## src/rtl/net_pkg.sv

```systemverilog
// Shared types and default sizing for the row requantize/pack block.
package net_pkg;

    typedef enum logic {
        IDLE = 1'b0,
        PROC = 1'b1
    } state_t;

    localparam int DEF_W     = 16;
    localparam int DEF_D     = 8;
    localparam int DEF_SHIFT = 8;

endpackage

```

## src/rtl/requant_lane.sv

```systemverilog
// One lane of requantization: round-half-up shift, optional ReLU, saturate to W bits.
module requant_lane
    import net_pkg::*;
#(
    parameter int W     = DEF_W,
    parameter int SHIFT = DEF_SHIFT,
    parameter int RELU  = 1
) (
    input  logic signed [2*W-1:0] d,
    output logic signed [W-1:0]   q,
    output logic                  sat
);
    localparam int XW = 2*W + 1;
    localparam int RS = (SHIFT == 0) ? 0 : SHIFT - 1;
    localparam logic signed [XW-1:0] ONE  = {{(XW-1){1'b0}}, 1'b1};
    localparam logic signed [XW-1:0] RND  = (SHIFT == 0) ? '0 : (ONE <<< RS);
    localparam logic signed [XW-1:0] QMAX = {{(XW-W+1){1'b0}}, {(W-1){1'b1}}};
    localparam logic signed [XW-1:0] QMIN = {{(XW-W+1){1'b1}}, {(W-1){1'b0}}};

    logic signed [XW-1:0] ext;
    logic signed [XW-1:0] rnd_sh;
    logic signed [XW-1:0] clip_in;

    // One extra bit keeps the rounding add from overflowing at the input extremes.
    always_comb begin
        ext     = {d[2*W-1], d};
        rnd_sh  = (ext + RND) >>> SHIFT;
        clip_in = ((RELU != 0) && (rnd_sh < 0)) ? '0 : rnd_sh;
        sat     = 1'b0;
        q       = clip_in[W-1:0];
        if (clip_in > QMAX) begin
            q   = QMAX[W-1:0];
            sat = 1'b1;
        end else if (clip_in < QMIN) begin
            q   = QMIN[W-1:0];
            sat = 1'b1;
        end
    end

endmodule

```

## src/rtl/row_requantize_pack.sv

```systemverilog
// Captures one row of eight wide column results, requantizes them one lane per cycle
// through a single shared lane datapath, and publishes the packed row.
module row_requantize_pack
    import net_pkg::*;
#(
    parameter int W     = DEF_W,
    parameter int D     = DEF_D,
    parameter int SHIFT = DEF_SHIFT,
    parameter int RELU  = 1
) (
    input  logic                  clk,
    input  logic                  rst,
    input  logic signed [2*W-1:0] in_d0,
    input  logic signed [2*W-1:0] in_d1,
    input  logic signed [2*W-1:0] in_d2,
    input  logic signed [2*W-1:0] in_d3,
    input  logic signed [2*W-1:0] in_d4,
    input  logic signed [2*W-1:0] in_d5,
    input  logic signed [2*W-1:0] in_d6,
    input  logic signed [2*W-1:0] in_d7,
    input  logic                  in_v,
    output logic signed [D*W-1:0] packed_out,
    output logic                  out_v,
    output logic                  busy,
    output logic                  dropped,
    output logic                  sat
);
    state_t                state, state_nxt;
    logic [2:0]            cnt;
    logic [D-1:0][2*W-1:0] hold;
    logic [D-1:0][W-1:0]   stage, stage_nxt;
    logic signed [W-1:0]   lane_q;
    logic                  lane_sat;
    logic                  last_lane;

    assign last_lane = (cnt == 3'(D-1));
    assign busy      = (state == PROC);

    requant_lane #(
        .W    (W),
        .SHIFT(SHIFT),
        .RELU (RELU)
    ) u_lane (
        .d  (hold[cnt]),
        .q  (lane_q),
        .sat(lane_sat)
    );

    always_ff @(posedge clk or negedge rst) begin
        if (!rst) state <= IDLE;
        else      state <= state_nxt;
    end

    always_comb begin
        state_nxt = state;
        unique case (state)
            IDLE: if (in_v)      state_nxt = PROC;
            PROC: if (last_lane) state_nxt = IDLE;
        endcase
    end

    // Staging with the current lane merged in, so the last lane lands in packed_out directly.
    always_comb begin
        stage_nxt      = stage;
        stage_nxt[cnt] = lane_q;
    end

    always_ff @(posedge clk or negedge rst) begin
        if (!rst) begin
            cnt        <= '0;
            hold       <= '0;
            stage      <= '0;
            packed_out <= '0;
            out_v      <= 1'b0;
            dropped    <= 1'b0;
            sat        <= 1'b0;
        end else begin
            out_v <= 1'b0;
            if (state == IDLE && in_v) begin
                hold[0] <= in_d0;
                hold[1] <= in_d1;
                hold[2] <= in_d2;
                hold[3] <= in_d3;
                hold[4] <= in_d4;
                hold[5] <= in_d5;
                hold[6] <= in_d6;
                hold[7] <= in_d7;
                cnt     <= '0;
            end
            if (state == PROC) begin
                stage <= stage_nxt;
                cnt   <= cnt + 3'd1;
                if (lane_sat) sat     <= 1'b1;
                if (in_v)     dropped <= 1'b1;
                if (last_lane) begin
                    packed_out <= stage_nxt;
                    out_v      <= 1'b1;
                end
            end
        end
    end

endmodule

```

## config.mk

```make
export PLATFORM = asap7
export DESIGN_NAME = row_requantize_pack
export DESIGN_NICKNAME = d
export VERILOG_FILES = /design/src/rtl/net_pkg.sv /design/src/rtl/requant_lane.sv /design/src/rtl/row_requantize_pack.sv
export SDC_FILE = /design/constraint.sdc
export NUM_CORES = 1
export LEC_CHECK = 0
export ABC_CLOCK_PERIOD_IN_PS = 1250
export BUFFER_PORTS_ARGS = -buffer_cell BUFx2_ASAP7_75t_R
export CAP_MARGIN = 15
export CORE_MARGIN = 1.5
export CORE_UTILIZATION = 55
export CORNER = BC
export CTS_BUF_LIST = BUFx8_ASAP7_75t_R
export CTS_CLUSTER_SIZE = 30
export DETAILED_ROUTE_END_ITERATION = 6
export GPL_ROUTABILITY_DRIVEN = 0
export PLACE_DENSITY_LB_ADDON = 0.08
export SETUP_SLACK_MARGIN = 15.0
export SLEW_MARGIN = 10
export SYNTH_ARGS = -nofsm -noshare
export SYNTH_HDL_FRONTEND = slang
export SYNTH_HIERARCHICAL = 1
export SYNTH_MINIMUM_KEEP_SIZE = 0
export SYNTH_SLANG_ARGS = --single-unit
export TNS_END_PERCENT = 10
```

## constraint.sdc

```tcl
# times in ps, capacitances in fF
create_clock -name clk -period 1250 [get_ports clk]
set_input_delay 250 -clock clk [delete_from_list [all_inputs] [get_ports clk]]
set_output_delay 250 -clock clk [all_outputs]
set_load 3 [all_outputs]
```

==> results of run 1 <==
[state kept, by name (all words and copies together) (netlist names)]
name,cells
hold,200
stage,112
cnt,3
busy,1
packed_out,128
sat,1
dropped,1
out_v,1
[per-stage QoR]
stage | cells | worst slack [ps] | util [%] | power (mW)
after global placement | 2822 | 652 | 62.3 | 2.60
after detailed placement | 2822 | 652 | 62.3 | 2.61
after CTS | 2910 | 684 | 64.5 | 3.03
after global routing | 2911 | 655 | 64.6 | 3.13
final | 2911 | 667 | 64.6 | 3.03
after floorplan | 2481 | 850 | - | 2.37
[layout make-up]
type / instances / share of cell area (%)
Sequential cell: 447 / 47.1
Multi-Input combinational cell: 1206 / 32.8
Timing Repair Buffer: 349 / 7.31
Tie cell: 448 / 5.45
Clock buffer: 64 / 3.11
Inverter: 199 / 2.46
Tap cell: 174 / 1.41
Clock inverter: 24 / 0.324
[routing by layer]
layer	vias to the layer above	part of all wire, %	track usage, %	routed length [um]
M2	11538	34	26.9	2360
M1	7521	-	-	-
M6	0	0.029	0	2
M4	262	13	3.64	879
M7	-	0	0	0
M5	6	3.9	2.70	272
M3	1479	50	23.6	3450
[power by group through the flow]
| stage | sequential (mW) | clock, mW | combinational [mW] |
|---|---|---|---|
| floorplan | 1.10 | 0 | 1.28 |
| global placement | 1.11 | 0 | 1.49 |
| detailed placement | 1.11 | 0 | 1.50 |
| CTS | 1.10 | 0.426 | 1.50 |
| global route | 1.11 | 0.444 | 1.57 |
| finish | 1.10 | 0.424 | 1.51 |
[worst max-delay path, delay by kind of cell, from the launching register on]
| family | cells | cell delay, ps |
|---|---|---|
| simple gates | 6 | 223 |
| flops | 1 | 43 |
| buf+inv | 2 | 128 |
| compound gates | 5 | 145 |
[worst max path at each step]
stage | start | endpoint | slack [ps]
final | cnt[1] | packed_out[122] | 667
after global routing | cnt[1] | packed_out[122] | 655
after CTS | cnt[1] | packed_out[122] | 684
after detailed placement | in_v | hold[27] | 652
after global placement | in_v | hold[26] | 652
after floorplan | cnt[0] | stage[102] | 850
==> run metrics, run 1 <==
port buffer count roughly 330; number of CTS-inserted buffers 50; Switching Fraction around two fifths; Layout Nets ~3000; wire length of the first global-routing pass 10500 um; fill cell count approximately 3000; CTS HTree Levels 2; Final HPWL DP between 4000 and 5000 um; worst r2r path cells 13; Max Transition Viols Final 0; Die Span Y around 27 um; Leak between 150 and 200 nW; Critical Path Sink Type flip-flop; top-level port count around 400; worst slack on hold paths about 39 ps; number of buffers on the longest clock path 3; endpoint arrival time on the critical path 638 ps; synthesized area divided by synthesized cell count ~0.15 um^2; Worst R2R End packed_out[122]; initial core utilization between 50% and 60%; kind of path behind the tightest hold check flip-flop to flip-flop; post-route clock period utilization a little under half; critical path, cell by cell BUFx3, INVx2, NAND2x1, OA222x2, AOI22x1, AND4x2, AND2x4, OA211x2, OR4x1, OR4x2, OA21x2, NAND2x1, OAI21x1; area of combinational cells with multiple inputs roughly 120 um^2; Via Count 20806; number of placement rows 87; largest stage delay on the critical path a little over 70 ps; instance count along the most critical hold path 1; unrepaired setup endpoints after global routing no; GRT overflow 0; critical hold path startpoint packed_out[114]; worst-margin pin slew 287 ps; Final Critical Period approximately 580 ps; via/cell ratio slightly above 7; antenna diode count 0; DRT iter0 DRCs 584; clock latency on the worst-skew pair between 60 and 70 ps; Global Route Usage Sum roughly 12%; CTS hold repair buffers 0; net switching power of the design roughly 1.2 mW; footprint of the flip-flops and latches 169 um^2; Crit Path Category flip-flop to flip-flop; Worst setup SP type flip-flop; post-detailed-route DRC marker count 0; CTS tree built; share of total power in the clock network between 10 and 15%; RR Startpoint cnt[1]; hold violation count in the final report 0; Synthesis Warnings 33; clock-pin slew of the registers on the worst-case setup and hold paths approximately 12 ps; antenna-violating nets left 0; Synth Instances 2035; outcome completed; setup_tns 0 ps; mean routed wirelength per cell 2.39 um; setup slack of the worst register-to-register path roughly 670 ps; share of cells above drive strength 1 approximately 28%; Post-CTS Resized 0; Most Frequent Cell on Critical Path NAND2x1_ASAP7_75t_R; worst relative slew slack a little over a tenth; worst hold endpoint packed_out[114]; Worst IR Drop VDD between 0.002 and 0.0025 V; Max Cap Viol 0; total length of routed wires roughly 7000 um; Pwr Density approximately 8400 mW/mm^2; cell area after placement between 300 and 400 um^2; # setup viols final 0; Syn-to-layout area delta 15.7%; post-route standard cell area excluding fillers ~360 um^2; chip width 26.8 um; pin count of the biggest net entering global routing ~150; Fmax achieved 1.71 GHz; Core Region roughly 560 um^2; largest driver fanout on the critical path slightly below 70; Required @ worst endpoint roughly 1300 ps; Layout Skew about 5.3 ps; Comb pwr share between 40% and 50%; clk root buf BUFx8_ASAP7_75t_R; total internal power around 1.9 mW; slowest CP cell INVx2_ASAP7_75t_R; die area 717 um^2; share of power burned in registers between 30% and 40%; mapped cell area between 300 and 400 um^2; commonest cells after routing, fill and taps aside DFFASRHQNx1_ASAP7_75t_R (447), TIEHIx1_ASAP7_75t_R (447), BUFx2_ASAP7_75t_R (333), NAND2x1_ASAP7_75t_R (275), AO21x1_ASAP7_75t_R (239); Post-CTS Setup Bufs 0; clock sinks approximately 450; vias in the first global route 18418; Initial DRT Pass Iterations 4
(Power assumes the default switching activity.)
==> inputs of run 2 (changes only) <==
ABC_CLOCK_PERIOD_IN_PS = 480   (was 1250)
CORE_UTILIZATION = 54   (was 55)
clock period = 480 ps   (was 1250 ps; I/O delays follow)
==> run metrics, run 2 (same netlist as run 1, synthesis figures left out) <==
Max Cap Viol 0 (unchanged); critical path, cell by cell BUFx24, NAND2x1, OA211x2, AOI211x1, AOI21x1, AND4x2, AND4x1, XOR2x2, OR4x1, OR4x2, OA21x2, NAND2x1, OAI21x1; Core Region 568 um^2 (+2.1%); pin count of the biggest net entering global routing 108 (-27%); Die Span Y 27.0 um (+0.82%); mean routed wirelength per cell 2.39 um (about the same); GRT overflow 0 (unchanged); share of total power in the clock network 13.7% (-0.3 points); Worst path depth 13 (unchanged); Max Transition Viols Final 0 (unchanged); Worst setup startpoint cnt[1]; Syn-to-layout area delta 16.7%; worst-margin pin slew 252 ps (-34.6 ps); Layout Nets 2989 (+0.98%); Switching Fraction 38.4% (+0.18 points); Worst R2R End packed_out[123]; setup_tns 0 ps (unchanged); clk root buf BUFx8_ASAP7_75t_R; via/cell ratio 7.06 (-1.2%); total internal power 4.87 mW (+160%); top-level port count 391 (unchanged); hold violation count in the final report 0 (unchanged); Leak 166 nW (+2.0%); Final Critical Period 464 ps (-120 ps); RR Startpoint cnt[1]; Critical Path Sink Type flip-flop; outcome completed; footprint of the flip-flops and latches 169 um^2 (unchanged); Worst path top cell family by delay simple AND/OR/NAND/NOR gates; antenna diode count 0 (unchanged); Worst IR Drop VDD 0.00824 V (+270%); Largest register FFs 200 (unchanged); kind of path behind the tightest hold check input pin to asynchronous set/reset pin; endpoint arrival time on the critical path 520 ps (-118 ps); CTS tree built; wire length of the first global-routing pass 10700 um (+1.9%); DRT iter0 DRCs 647 (+11%); Final HPWL DP 5020 um (+4.1%); Worst setup SP type flip-flop; Initial DRT Pass Iterations 4 (unchanged); share of cells above drive strength 1 28.4% (+0.77 points); unrepaired setup endpoints after global routing no; Crit Path Category flip-flop to flip-flop; clock-pin slew of the registers on the worst-case setup and hold paths 12 ps (about the same); net switching power of the design 3.04 mW (+160%); number of CTS-inserted buffers 50 (unchanged); Fmax achieved 2.16 GHz (+26%); post-detailed-route DRC marker count 0 (unchanged); slowest CP cell DFFASRHQNx1_ASAP7_75t_R; post-route clock period utilization 96.6% (+50 points); setup slack of the worst register-to-register path 16 ps (-650 ps); initial core utilization 54.7% (-1.1 points); area of combinational cells with multiple inputs 118 um^2 (about the same); chip width 27.0 um (+0.82%); port buffer count 334 (unchanged); Required @ worst endpoint 536 ps (-769 ps); total length of routed wires 7040 um (+1.0%); worst r2r path cells 13 (unchanged); worst slack on hold paths 34.8 ps (-3.73 ps); die area 728 um^2 (+1.6%); largest driver fanout on the critical path 92 (+33%); clock sinks 447 (unchanged); Layout Skew 4.37 ps (-0.977 ps); Buf+Inv Stages, Crit Path 1 (-1); Pwr Density 21800 mW/mm^2 (+160%); antenna-violating nets left 0 (unchanged); number of buffers on the longest clock path 3 (unchanged); crit path to packed_out[123]; largest stage delay on the critical path 57 ps (-14 ps); Global Route Usage Sum 11.4% (-0.14 points); # setup viols final 0 (unchanged); vias in the first global route 18548 (+0.71%); CTS HTree Levels 2 (unchanged); share of power burned in registers 36.4% (about the same); largest registers in the final layout hold x200, packed_out x128, stage x112; worst relative slew slack 21.2% (+11 points); number of placement rows 88 (+1.1%); Via Count 20794 (-0.058%); CTS hold repair buffers 0 (unchanged); Most Frequent Cell on Critical Path NAND2x1_ASAP7_75t_R; commonest cells after routing, fill and taps aside DFFASRHQNx1_ASAP7_75t_R (447), TIEHIx1_ASAP7_75t_R (447), BUFx2_ASAP7_75t_R (333), NAND2x1_ASAP7_75t_R (275), AO21x1_ASAP7_75t_R (239); Comb pwr share 49.9% (about the same); most flop-heavy register hold; fill cell count 3057 (+3.1%); clock latency on the worst-skew pair 68 ps (about the same)
run 2: cell types whose count changed in the layout (fill, tap and decap cells not counted), sizes merged:
cell / before / now
INV: 223 / 228
BUF: 413 / 439
run 2: layout make-up:
type / instances / share of cell area (%)
well taps: 176 / 1.42
clock buffers: 61 / 2.94
repair buffers: 378 / 8.14
clock inverters: 29 / 0.402
flip-flops and latches: 447 / 46.7
tie cells: 448 / 5.40
multi-input cells: 1206 / 32.5
inverters: 199 / 2.44
run 2: how the worst min path moves through the flow:
stage          slack, ps              end       startpoint
4_1_cts               34        stage[22]              rst
6_report              35        stage[22]              rst
2_1_floorplan         37  packed_out[112]  packed_out[112]
3_5_place_dp          38  packed_out[118]  packed_out[118]
3_3_place_gp          38  packed_out[117]  packed_out[117]
5_1_grt               31        stage[22]              rst
run 2: routing by layer:
metal	wire length [um]	share of wire (%)	vias up	track usage (%)
M7	0	0	-	0
M6	0	0	0	0
M5	295	4.2	0	2.98
M4	828	12	259	3.69
M3	3440	49	1430	23.0
M2	2470	35	11524	26.6
M1	-	-	7581	-
run 2: power by group through the flow:
| stage | Sequential, mW | Clock [mW] | Combinational [mW] |
|---|---|---|---|
| finish | 2.88 | 1.08 | 3.94 |
| global route | 2.92 | 1.14 | 4.12 |
| CTS | 2.88 | 1.09 | 3.91 |
| detailed placement | 2.91 | 0 | 3.90 |
| global placement | 2.90 | 0 | 3.87 |
| floorplan | 2.85 | 0 | 3.32 |
run 2: per-stage QoR:
step	setup slack, ps	power (mW)	util, %	cells	cell area (um^2)
2_1_floorplan	80.0	6.17	-	2481	330
3_3_place_gp	37.6	6.77	61.5	2846	350
3_5_place_dp	35.5	6.81	61.5	2846	350
4_1_cts	30.4	7.89	63.7	2936	362
5_1_grt	15.4	8.18	63.8	2944	363
6_report	16.4	7.91	63.8	2944	363
run 2: timing repair:
| action | 4_1_cts | 5_1_grt |
|---|---|---|
| setup buffers | 0 | 8 |
| resized for setup | 0 | 1 |
| endpoints found under the setup margin | 0 | 36 |
